[src/rtl/fetch_rv.sv]
`default_nettype none
// ============================================================================
//  Module      : fetch_rv
//  Description : Instruction fetch stage. Issues one instruction-memory read
//                at a time, buffers returned words with their addresses in a
//                small FIFO, and presents the head entry to the ALU stage.
//                A branch redirect flushes the buffer and drops any
//                outstanding response.
//  Revision    : 1.0 - initial release
// ============================================================================
module fetch_rv #(
    parameter logic [31:0] RESET_PC   = 32'h0000_0000,
    parameter int          FIFO_DEPTH = 2
) (
    input  logic        clock,
    input  logic        reset_n,
    output logic        imem_req,
    output logic [31:0] imem_addr,
    input  logic        imem_ready,
    input  logic        imem_rvalid,
    input  logic [31:0] imem_rdata,
    input  logic        branch_taken,
    input  logic [31:0] branch_target,
    input  logic        stall,
    output logic [31:0] instruction,
    output logic        enable,
    output logic [31:0] pc
);

    // Depth is either 2 or 4, so one or two pointer bits suffice.
    localparam int PTR_W = (FIFO_DEPTH > 2) ? 2 : 1;
    localparam int CNT_W = PTR_W + 1;

    typedef enum logic [1:0] {
        S_IDLE  = 2'd0,
        S_FETCH = 2'd1,
        S_WAIT  = 2'd2,
        S_DRAIN = 2'd3
    } state_t;

    state_t             state_q,    state_d;
    logic [31:0]        fetch_pc_q, fetch_pc_d;
    logic [PTR_W-1:0]   wptr_q,     wptr_d;
    logic [PTR_W-1:0]   rptr_q,     rptr_d;
    logic [CNT_W-1:0]   count_q,    count_d;
    logic [31:0]        instr_q [FIFO_DEPTH];
    logic [31:0]        instr_d [FIFO_DEPTH];
    logic [31:0]        pcbuf_q [FIFO_DEPTH];
    logic [31:0]        pcbuf_d [FIFO_DEPTH];

    logic               w_accept;
    logic               w_push;
    logic               w_pop;
    logic [31:0]        w_target;

    function automatic logic [PTR_W-1:0] ptr_inc(input logic [PTR_W-1:0] p);
        return (p == PTR_W'(FIFO_DEPTH - 1)) ? '0 : p + PTR_W'(1);
    endfunction

    // Request, buffer handshakes and head-of-buffer outputs.
    always_comb begin
        w_target    = branch_target & 32'hFFFF_FFFC;
        enable      = (count_q != '0);
        instruction = enable ? instr_q[rptr_q] : 32'h0;
        pc          = enable ? pcbuf_q[rptr_q] : 32'h0;
        imem_addr   = fetch_pc_q;
        // A redirect suppresses the request so the stale address never goes out.
        imem_req    = (state_q == S_FETCH) && (count_q < CNT_W'(FIFO_DEPTH)) && !branch_taken;
        w_accept    = imem_req && imem_ready;
        w_push      = (state_q == S_WAIT) && imem_rvalid && !branch_taken;
        w_pop       = enable && !stall && !branch_taken;
    end

    // Next-state computation for the FSM, fetch address and buffer.
    always_comb begin
        state_d    = state_q;
        fetch_pc_d = fetch_pc_q;
        wptr_d     = wptr_q;
        rptr_d     = rptr_q;
        count_d    = count_q;
        instr_d    = instr_q;
        pcbuf_d    = pcbuf_q;

        if (w_push) begin
            instr_d[wptr_q] = imem_rdata;
            pcbuf_d[wptr_q] = fetch_pc_q;
            wptr_d          = ptr_inc(wptr_q);
            fetch_pc_d      = fetch_pc_q + 32'd4;
        end
        if (w_pop) begin
            rptr_d = ptr_inc(rptr_q);
        end
        unique case ({w_push, w_pop})
            2'b10:   count_d = count_q + CNT_W'(1);
            2'b01:   count_d = count_q - CNT_W'(1);
            default: count_d = count_q;
        endcase

        // Redirect wins over push, pop and stall.
        if (branch_taken) begin
            wptr_d     = '0;
            rptr_d     = '0;
            count_d    = '0;
            fetch_pc_d = w_target;
        end

        unique case (state_q)
            S_IDLE:  state_d = S_FETCH;
            S_FETCH: if (w_accept) state_d = branch_taken ? S_DRAIN : S_WAIT;
            // A redirect coinciding with the response consumes it, so no drain is needed.
            S_WAIT:  if (imem_rvalid) state_d = S_FETCH;
                     else if (branch_taken) state_d = S_DRAIN;
            S_DRAIN: if (imem_rvalid) state_d = S_FETCH;
            default: state_d = S_IDLE;
        endcase
    end

    // State registers; reset abandons any outstanding request.
    always_ff @(posedge clock or negedge reset_n) begin
        if (!reset_n) begin
            state_q    <= S_IDLE;
            fetch_pc_q <= RESET_PC;
            wptr_q     <= '0;
            rptr_q     <= '0;
            count_q    <= '0;
            for (int i = 0; i < FIFO_DEPTH; i++) begin
                instr_q[i] <= 32'h0;
                pcbuf_q[i] <= 32'h0;
            end
        end else begin
            state_q    <= state_d;
            fetch_pc_q <= fetch_pc_d;
            wptr_q     <= wptr_d;
            rptr_q     <= rptr_d;
            count_q    <= count_d;
            instr_q    <= instr_d;
            pcbuf_q    <= pcbuf_d;
        end
    end

endmodule
`default_nettype wire
[config.mk]
export PLATFORM = ihp-sg13g2
export DESIGN_NAME = fetch_rv
export DESIGN_NICKNAME = d
export VERILOG_FILES = /design/src/rtl/fetch_rv.sv
export SDC_FILE = /design/constraint.sdc
export NUM_CORES = 1
export LEC_CHECK = 0
export ABC_AREA = 1
export BUFFER_PORTS_ARGS = -buffer_cell sg13g2_buf_2
export CAP_MARGIN = 20
export CORE_MARGIN = 20
export CORE_UTILIZATION = 50
export CTS_CLUSTER_DIAMETER = 150
export DETAILED_ROUTE_END_ITERATION = 8
export PLACE_DENSITY = 0.78
export SLEW_MARGIN = 30
export SYNTH_ARGS = -nofsm -noshare
export SYNTH_HDL_FRONTEND = slang
export SYNTH_SLANG_ARGS = --single-unit
[constraint.sdc]
create_clock -name clock -period 2.1 [get_ports clock]
set_input_delay 0.315 -clock clock [delete_from_list [all_inputs] [get_ports clock]]
set_output_delay 0.315 -clock clock [all_outputs]
set_load 0.005 [all_outputs]
After elaboration in Yosys (flattened, before gate mapping)
Cells that the tools add are included.
Operators by class
  add/sub/neg operators: 5
  $lt $le $gt $ge: 4
  equality and inequality tests: 8
  mux-type cells: 28
  bitwise operators: 2
  reductions and logical operators: 16
Operators with widths (count)
  2-to-1 mux 32 bit: 11
  bitwise mux 64 bit: 2
  adder 32 x 3 -> 32 bit (second input constant): 1
  demux 32 bit (select 1 bit): 1
  2-to-1 mux 2 bit: 5
  logical AND 1 bit: 8
  case mux 2 bit (4 select lines): 1
  2-to-1 mux 1 bit: 7
  equality test 2 bit (second input constant): 3
  nonzero test 2 bit: 3
  equality test 2 x 1 -> 1 bit (second input constant): 2
  >= comparator 2 bit (second input constant): 2
  != test 2 bit (second input constant): 2
  inverter 1 -> 2 bit: 2
  case mux 2 bit (2 select lines): 1
  != test 3 bit (second input constant): 1
  AND reduction 3 bit: 1
  nonzero test 3 bit: 1
  adder 1 bit (second input constant): 2
  adder 2 x 1 -> 2 bit (second input constant): 1
  zero test 1 bit: 2
  zero test 2 bit: 1
  < comparator 2 x 1 -> 1 bit (second input constant): 1
  < comparator 2 bit (second input constant): 1
  subtractor 2 x 1 -> 2 bit (second input constant): 1
Word-level totals
  register bits: 166
  bits of input ports: 70
  output and inout port bits: 98
  logic and storage cells: 72

Logic depth before layout (Yosys ltp)
Gate-level depths: netlist of run 1.
  depth in word-level cells: 6
  depth in mapped cells: 14
  depth with buffers taken out: 14

Least setup slack after synthesis of run 1
No wires, ideal clock.
  path type: reg2reg
  start point: register fetch_pc_q[2] (netlist: imem_addr[2])
  end point: register fetch_pc_q[31] (netlist: imem_addr[31])
  library setup time: 0.118 ns
  arrival: 2.160 ns
  required time: 1.982 ns
  setup slack: -0.178 ns
  cell stages (with the launch flop): 15
  path buffers: 0
  period minus slack after synthesis: 2.278 ns
  cell sequence: dfrbpq_1 nand3_1 nor3_2 nand4_1 nor3_2 nand4_1 nor3_2 nand4_1 nor3_2 nand4_1 nor3_2 nand3_1 nand2_1 nand3_1 nand2_1
On the way
  longest elaborated chain between the ends: 3
RTL lines
  start, declared: RTL line 42  | logic [31:0] fetch_pc_q, fetch_pc_d;
  start signal, assigned: RTL line 132  | fetch_pc_q <= fetch_pc_d;
  adder 32 x 3 -> 32 bit: RTL line 88  | fetch_pc_d = fetch_pc_q + 32'd4;
  2-to-1 mux 32 bit: RTL line 84  | if (w_push) begin
  2-to-1 mux 32 bit: RTL line 100  | if (branch_taken) begin
Every way passes these cells. The select of a mux whose other input is x is not followed.
A chain may end at the register's enable or synchronous reset.

Worst setup path in the final report of run 1
  start point: register fetch_pc_q[3] (netlist: imem_addr[3])
  end point: register fetch_pc_q[29] (netlist: imem_addr[29])
Same word-level chain as after synthesis.

==> qor.yml, run 1 <==
run_status:
  outcome: "finished, violations left"
  violations: "max-fanout violations, negative setup slack"
routing:
  first_pass_iters: 4
  post_drt_via_cell_ratio: 5.80
  vias: 7243
  drt_wl_total_mm: 30.5
  drc: 0
  drtAntennaViolNets: 0
  drt_iter0_drc: 306
  routedWlPerCell_um: 24.4
grt:
  grt_pass1_wl_mm: 47.8
  grt_pass1_vias: 7425
  antenna_found_initial: 0
  track_usage: 0.0968
  overflow: 0
  grt_max_degree: 17
critical_path:
  endpoint_kind: "register"
  start_kind: "register"
  crit_fanout: 6
  crit_chain: "nand3_1 > nor3_2 > nand4_1 > nor3_2 > nand4_1 > nor3_2 > nand4_1 > nor3_2 > nand4_1 > nor3_2 > nand3_1 > nand2_1 > nand3_1 > nand2_1"
  worst-endpoint-required_ps: 2350
  critPathMostFrequentCell: "nor3_2"
  critical_path_arrival_ps: 2420
  crit_type: "register to register"
  slowest_stage: "dfrbpq_2"
  cpPeakStageDelay_ps: 190
floorplanning:
  start_util: 0.513
  num_rows: 43
  ios: 168
  die_w_um: 206
  die_area_um2: 42600
  die_h_um: 206
  taps: 0
  fp.coreArea_um2: 27000
pwr:
  power.total_mw: 10.5
  power_density_nw_per_um2: 589
  p_leak_nw: 703
  peakVddDrop_mv: 14.1
place:
  portBuffers: 161
  dpl_cell_area_um2: 16000
  hpwlAfterDp_mm: 22.3
  gp_congestion: 0.555
  dp.cells: 1149
hold_path:
  hp-class: "primary input to register"
sta:
  fin_ws_ps: -67.7
  fin_crit_sh: 1.03
  drv_fanout: 1
  relSlewSlack: 0.877
  maxSlewViolCount: 0
  tightest_slew_ps: 309
  rsz0062_at_grt: "true"
  fmax_ghz: 0.461
  setup-violations-final: 7
  fin_crit_ps: 2170
  skew_ps: 4.95
  hold_violations: 0
final_layout:
  design_area_um2: 17900
  diodes: 0
  final_layout_size_suffix_gt1_frac: 0.200
  syn2layout_area_growth_pct: 29.3
  layout.nets: 1320
  final_cells: 1249
clock_tree:
  clkLatencyLatePin_ps: 370
  path_clk_slew_ps: 30
  cts_tree: "built"
  ctsRootBufferMaster: "buf_8"
  clock_path_buffers: 3
  cts_htree_levels: 5
  clock-sinks: 160
  cts_made_buffers: 49
yosys:
  yosysWarnings: 1
  netlist_area_um2: 13800
  synth_seq_cells: 160
  avgSynthCellArea_um2: 15.1
  syn_inst: 914
  yosysUniqueCellTypes: 20
  ys_seq_area_frac: 0.566
run:
  drv_cap: 0
cells in the final DEF (no fill, tap or decap), types with 4 or more instances in the layout:
| cell | n |
|---|---|
| a21oi_1 | 70 |
| a22oi_1 | 17 |
| buf_1 | 159 |
| buf_16 | 16 |
| buf_2 | 172 |
| buf_4 | 10 |
| buf_8 | 38 |
| dfrbpq_1 | 157 |
| inv_1 | 139 |
| nand2_1 | 181 |
| nand3_1 | 34 |
| nand4_1 | 5 |
| nor2_1 | 12 |
| nor3_2 | 5 |
| o21ai_1 | 206 |
| tielo | 4 |
| xnor2_1 | 5 |
cell type report:
cell class              instances  area, um^2
multi-input cells             550        4770
flip-flops and latches        160        7840
clock buffers                  50        1510
tie cells                       4        29.0
inverters                     140         764
repair buffers                345        2970
fillers                      1289        9100
synth_stat cells:
library cell  count  area share
xnor2_1           5      0.0052
tielo             1     0.00052
inv_1           140       0.055
nand2b_1          2      0.0013
a22oi_1          17       0.013
xor2_1            1      0.0010
nor3_2            5      0.0059
dfrbpq_1        160        0.57
nand4_1           5      0.0039
nand3b_1          3      0.0028
a221oi_1          1      0.0010
nor3_1            2      0.0013
buf_1            60       0.031
nand2_1         183       0.096
nand3_1          34       0.022
buf_4             3      0.0031
nor2_1           15      0.0079
nor2b_1           1     0.00066
o21ai_1         206        0.14
a21oi_1          70       0.046
metrics by stage:
stage | setup slack (ps) | hold slack, ps | util | setup TNS, ps
finish | -67.7 | 110 | 0.663 | -272
global route | -303 | 89.8 | 0.663 | -2190
CTS | -31.5 | 95.5 | 0.665 | -124
detailed placement | -43.6 | 280 | 0.592 | -79.4
global placement | 32.4 | 276 | 0.592 | 0
floorplan | -167 | 268 | - | -747
flip-flops by register name, indices dropped and copies added, names as in the netlist:
signal,count
instr_q,64
pcbuf_q,60
imem_addr,30
count_q,2
state_q,2
rptr_q,1
wptr_q,1
routing by layer:
layer / global-route usage / share of wire / up-vias / wire, um
Metal3: 0.156 / 0.45 / 170 / 13800
Metal2: 0.234 / 0.52 / 3314 / 15700
Metal5: 0 / 0 / - / 0
Metal4: 0.00612 / 0.031 / 0 / 953
Metal1: - / - / 3759 / -
path summary, 6_finish.rpt:
| kind | from | endpoint | slack [ps] | depth (start not counted) |
|---|---|---|---|---|
| setup / recovery | imem_addr[3] | imem_addr[29] | -70 | 14 |
| hold / removal | branch_target[11] | imem_addr[11] | 110 | 3 |
| setup reg to reg | imem_addr[3] | imem_addr[29] | -70 | 14 |
| hold reg to reg | instr_q[19] | instr_q[19] | 280 | 2 |
| max in group asynchronous | reset_n | pcbuf_q[13] | 1180 | 4 |
| min in group asynchronous | reset_n | imem_addr[26] | 380 | 2 |
what timing repair did:
| item | 4_1_cts | 5_1_grt |
|---|---|---|
| gates resized for setup | 3 | 7 |
| setup buffers | 62 | 5 |
| pin swaps | 7 | 10 |
| endpoints found under the setup margin | 4 | 16 |
| hold buffers | 0 | 0 |
where the power goes:
part / total (mW) / internal (mW) / switching (mW)
logic: 1.81 / 0.759 / 1.05
registers: 5.46 / 5.17 / 0.291
clock network: 3.26 / 2.26 / 1.00
total: 10.5 / 8.19 / 2.34
critical path, delay by kind of cell, from the launching register on:
kind             cells  cell delay, ps
flip-flops           1             190
AND/OR/NAND/NOR     14            1850
cell families (layout without fill, tap and decap cells):
| family | count (synthesis) | after routing | synth area share |
|---|---|---|---|
| AO/OA/AOI/OAI | 294 | 294 | 0.195 |
| other | 1 | 4 | 0.000524 |
| XOR/XNOR | 6 | 6 | 0.00629 |
| flip-flops | 160 | 160 | 0.566 |
| buffers and inverters | 203 | 535 | 0.0897 |
| AND/OR/NAND/NOR | 250 | 250 | 0.142 |
Power figures use the tool's default switching activity.
==> run 2, diff against run 1 <==
--- a/config.mk
+++ b/config.mk
@@ -13,6 +13,7 @@
 export CTS_CLUSTER_DIAMETER = 150
 export DETAILED_ROUTE_END_ITERATION = 8
 export PLACE_DENSITY = 0.78
+export RECOVER_POWER = 50
 export SLEW_MARGIN = 30
 export SYNTH_ARGS = -nofsm -noshare
 export SYNTH_HDL_FRONTEND = slang
==> run 2 against run 1 <==
The flow still finishes with violations (max-fanout violations, negative setup slack); via count fell by 0.59%; fmax hardly changed; cell count is the same; die area unchanged; final area down 0.35%; sequential share of layout area grew 0.16 points; worst setup slack worse by 1.5 ps; critical endpoint unchanged; largest cell class unchanged.
==> qor.yml, run 2 (synthesis gave the netlist of run 1 again) <==
final_layout:
  regArea_um2: 7840
  final_core_util: 0.660
  layout.nets: 1320
  final_cell_mix: "206 x o21ai_1, 191 x buf_1, 181 x nand2_1"
  top_register: "instr_q"
  final_layout_size_suffix_gt1_frac: 0.175
  diodes: 0
  multi_input_area_um2: 4770
  layout_commonest_cell: "o21ai_1"
  syn2layout_area_growth_pct: 28.8
  fill_cells: 1304
  largest_reg_flops: 64
  design_area_um2: 17800
sta:
  fin_ws_ps: -69.2
  timing.hold.ws_ps: 110
  relSlewSlack: 0.872
  hold_violations: 0
  tightest_slew_ps: 320
  drv_fanout: 1
  maxSlewViolCount: 0
  rsz0062_at_grt: "true"
  setup-violations-final: 7
  tns_ps: -305
  fin_crit_ps: 2170
  fmax_ghz: 0.461
  skew_ps: 5.14
  fin_crit_sh: 1.03
grt:
  antenna_found_initial: 0
  overflow: 0
  track_usage: 0.0968
  grt_pass1_wl_mm: 47.8
  grt_pass1_vias: 7425
  grt_max_degree: 17
floorplanning:
  start_util: 0.513
  fp.coreArea_um2: 27000
  ios: 168
  taps: 0
  die_h_um: 206
  die_area_um2: 42600
  num_rows: 43
  die_w_um: 206
pwr:
  power.total_mw: 10.5
  power_density_nw_per_um2: 590
  peakVddDrop_mv: 14.2
  p_leak_nw: 703
clock_tree:
  cts_tree: "built"
  cts_made_buffers: 49
  ctsRootBufferMaster: "buf_8"
  cts_htree_levels: 5
  hold_buffers: 0
  clock-sinks: 160
  path_clk_slew_ps: 30
  clock_path_buffers: 3
  clkLatencyLatePin_ps: 370
routing:
  first_pass_iters: 4
  drt_iter0_drc: 300
  drtAntennaViolNets: 0
  drt_wl_total_mm: 30.5
  vias: 7200
  routedWlPerCell_um: 24.4
  drc: 0
  post_drt_via_cell_ratio: 5.76
place:
  gp_congestion: 0.555
  hpwlAfterDp_mm: 22.3
  dpl_cell_area_um2: 16000
  portBuffers: 161
run:
  drv_cap: 0
critical_path:
  crit_fanout: 6
  critical_path_arrival_ps: 2420
  start_kind: "register"
  crit_type: "register to register"
  worst-endpoint-required_ps: 2350
  endpoint_kind: "register"
run_status:
  outcome: "finished, violations left"
  violations: "max-fanout violations, negative setup slack"
hold_path:
  hp-class: "primary input to register"
-- run 2: path summary, 6_finish.rpt --
path | from | to | slack [ps] | cells past startpoint
min in group asynchronous | reset_n | pcbuf_q[31] | 490 | 2
worst max-delay path | imem_addr[2] | imem_addr[29] | -70 | 14
worst min-delay path | branch_target[11] | imem_addr[11] | 110 | 3
worst max register to register | imem_addr[2] | imem_addr[29] | -70 | 14
max in group asynchronous | reset_n | instr_q[25] | 970 | 4
worst min register to register | instr_q[19] | instr_q[19] | 280 | 2
-- run 2: report_power, final --
group          total, mW  internal [mW]  switching (mW)
sequential          5.46           5.17           0.291
combinational       1.79          0.743            1.05
clock               3.26           2.26            1.00
-- run 2: worst max-delay path, stage by stage (launching register included) --
cell and delay (ps):
dfrbpq_2 190, nand3_1 130, nor3_2 120, nand4_1 160, nor3_2 140, nand4_1 170
nor3_2 130, nand4_1 160, nor3_2 110, nand4_1 180, nor3_2 190, nand3_1 160
nand2_1 60, nand3_1 80, nand2_1 50
-- run 2: final cells by class --
class / count / area share
timing repair buffer: 345 / 0.163
sequential: 160 / 0.440
tie: 4 / 0.00163
inverter: 140 / 0.0428
multi-input combinational: 550 / 0.268
clock buffer: 50 / 0.0848
-- run 2: what timing repair did --
item / CTS / global route
pin swaps: 7 / 10
setup buffers: 62 / 5
setup endpoints to repair: 4 / 16
resized for setup: 3 / 7
-- run 2: metal layers --
layer	part of all wire	global-route usage	routed length, um
Metal5	0	0	0
Metal4	0.027	0.00612	834
Metal3	0.45	0.156	13800
Metal2	0.52	0.234	15800
-- run 2: through the flow --
stage,setup WS (ps),instances
after floorplan,-167,917
after global placement,32.4,1149
after detailed placement,-43.6,1149
after CTS,-31.5,1261
after global routing,-303,1249
final,-69.2,1249
==> run 3, diff against run 2 <==
--- a/config.mk
+++ b/config.mk
@@ -14,6 +14,8 @@
 export DETAILED_ROUTE_END_ITERATION = 8
 export PLACE_DENSITY = 0.78
 export RECOVER_POWER = 50
+export SETUP_SLACK_MARGIN = 0.4
+export SKIP_CTS_REPAIR_TIMING = 1
 export SLEW_MARGIN = 30
 export SYNTH_ARGS = -nofsm -noshare
 export SYNTH_HDL_FRONTEND = slang
==> run 3 against run 2 <==
The run still ends with max-fanout violations, negative setup slack unresolved; sequential power about the same; die area unchanged; sequential cell count unchanged; register-to-register slack better by 40 ps; cell count down 2.6%; critical endpoint is now imem_addr[31]; combinational power up 4%; utilization down 0.72 points; final area down 1.1%; via count down 4.4%; global-route usage down 0.58 points; fmax up 1.7%.
==> qor.yml, run 3 (synthesis gave the netlist of run 1 again) <==
floorplanning:
  start_util: 0.513
  taps: 0
  die_w_um: 206
  fp.coreArea_um2: 27000
  num_rows: 43
  die_area_um2: 42600
  ios: 168
  die_h_um: 206
routing:
  wl_metal4_um: 473
  first_pass_iters: 4
  metal2_length_mm: 15.5
  drt_wl_total_mm: 29.2
  vias: 6885
  post_drt_via_cell_ratio: 5.66
  routedWlPerCell_um: 24.0
  drtAntennaViolNets: 0
  drt_iter0_drc: 293
  routed-wl-metal3_mm: 13.2
  routed.top_layer: "Metal5"
  drc: 0
critical_path:
  worst-endpoint-required_ps: 2350
  cp_num_buf_inv: 1
  endpoint_kind: "register"
  cpLargestDelayFamily: "simple AND/OR/NAND/NOR gates"
  crit_chain: "nand3_1 > nor3_2 > nand4_1 > nor3_2 > nand4_1 > nor3_2 > nand4_1 > nor3_2 > nand4_1 > nor3_2 > buf_2 > nand4_1 > nand3_1 > nand2_1"
  path_depth: 14
  start_kind: "register"
  crit_fanout: 4
  slowest_stage: "dfrbpq_2"
  cpPeakStageDelay_ps: 190
  crit_type: "register to register"
  reg2regPathDepth: 14
  critical_path_arrival_ps: 2380
run_status:
  outcome: "finished, violations left"
  violations: "max-fanout violations, negative setup slack"
grt:
  grt_pass1_vias: 6946
  antenna_found_initial: 0
  overflow: 0
  grt_max_degree: 17
  grt_pass1_wl_mm: 45.2
  track_usage: 0.0909
sta:
  relSlewSlack: 0.855
  fmax_ghz: 0.469
  maxSlewViolCount: 0
  hold_violations: 0
  fin_crit_sh: 1.02
  fin_ws_ps: -32.4
  timing.hold.ws_ps: 118
  rsz0062_at_grt: "true"
  drv_fanout: 1
  setup-violations-final: 5
  skew_ps: 4.99
  fin_crit_ps: 2130
  tightest_slew_ps: 364
final_layout:
  layout.nets: 1287
  layout_commonest_cell: "o21ai_1"
  final_core_util: 0.653
  top_register: "instr_q"
  diodes: 0
  fill_cells: 1350
  syn2layout_area_growth_pct: 27.4
  final_layout_size_suffix_gt1_frac: 0.206
  design_area_um2: 17600
  final_cell_mix: "206 x o21ai_1, 177 x nand2_1, 172 x buf_2"
  largest_reg_flops: 64
pwr:
  p_switching_mw: 2.33
  clockPowerShare: 0.307
  p_leak_nw: 705
  comb_power_share: 0.176
  internal_power_mw: 8.24
  power_frac_seq: 0.517
  p_sw_frac: 0.221
  power_density_nw_per_um2: 600
  peakVddDrop_mv: 10.8
place:
  gp_congestion: 0.549
  hpwlAfterDp_mm: 22.6
  dpl_cell_area_um2: 15900
  portBuffers: 161
clock_tree:
  cts_made_buffers: 49
  clkLatencyLatePin_ps: 360
  ctsRootBufferMaster: "buf_8"
  clock_path_buffers: 3
  cts_htree_levels: 5
  path_clk_slew_ps: 30
  cts_tree: "built"
  clock-sinks: 160
hold_path:
  hp-class: "primary input to register"
  hold_depth: 3
run:
  drv_cap: 0
[run 3: cell count changes in the layout (fill, tap and decap cells not counted), moves of 2 or more]
| cell | previous run | this run |
|---|---|---|
| buf_1 | 191 | 130 |
| buf_2 | 141 | 172 |
| nand2_1 | 181 | 177 |
| nand2_2 | 2 | 6 |
| buf_8 | 38 | 36 |
| dfrbpq_1 | 157 | 155 |
| dfrbpq_2 | 3 | 5 |
| nor2_1 | 12 | 14 |
| nor2_2 | 3 | 1 |
[run 3: final cells by class]
cell class              instances  area, um^2  area share
clock buffers                  51        1520      0.0861
inverters                     140         762      0.0432
multi-input cells             550        4790       0.271
flip-flops and latches        160        7850       0.445
tie cells                       4        29.0     0.00165
repair buffers                312        2690       0.153
[run 3: stage by stage]
step	setup WS (ps)	instances	TNS, ps	power, mW
2_1_floorplan	-166	917	-743	6.35
3_3_place_gp	47.3	1152	0	7.20
3_5_place_dp	1.48	1152	0	7.27
4_1_cts	-11.5	1203	-11.5	10.5
5_1_grt	-219	1217	-1280	11.1
6_report	-32.4	1217	-101	10.6
[run 3: metal layers]
layer / vias up / global-route usage
Metal5: - / 0
Metal4: 2 / 0
Metal3: 91 / 0.150
Metal2: 3095 / 0.222
Metal1: 3697 / -
[run 3: power by group through the flow]
stage | registers, mW | clock network, mW | logic, mW
3_3_place_gp | 5.48 | 0 | 1.72
6_report | 5.47 | 3.25 | 1.86
2_1_floorplan | 5.41 | 0 | 0.947
5_1_grt | 5.53 | 3.43 | 2.09
3_5_place_dp | 5.50 | 0 | 1.77
4_1_cts | 5.47 | 3.28 | 1.79
[run 3: path summary, 6_finish.rpt]
path | to | slack [ps] | from
worst max-delay path | imem_addr[31] | -30 | imem_addr[3]
worst max register to register | imem_addr[31] | -30 | imem_addr[3]
worst min-delay path | imem_addr[11] | 120 | branch_target[11]
worst min register to register | instr_q[11] | 280 | instr_q[11]
min in group asynchronous | pcbuf_q[53] | 290 | reset_n
max in group asynchronous | pcbuf_q[10] | 1060 | reset_n
[run 3: worst min-delay path: stages]
cell and delay, ps:
buf_2 60, inv_1 30, o21ai_1 50
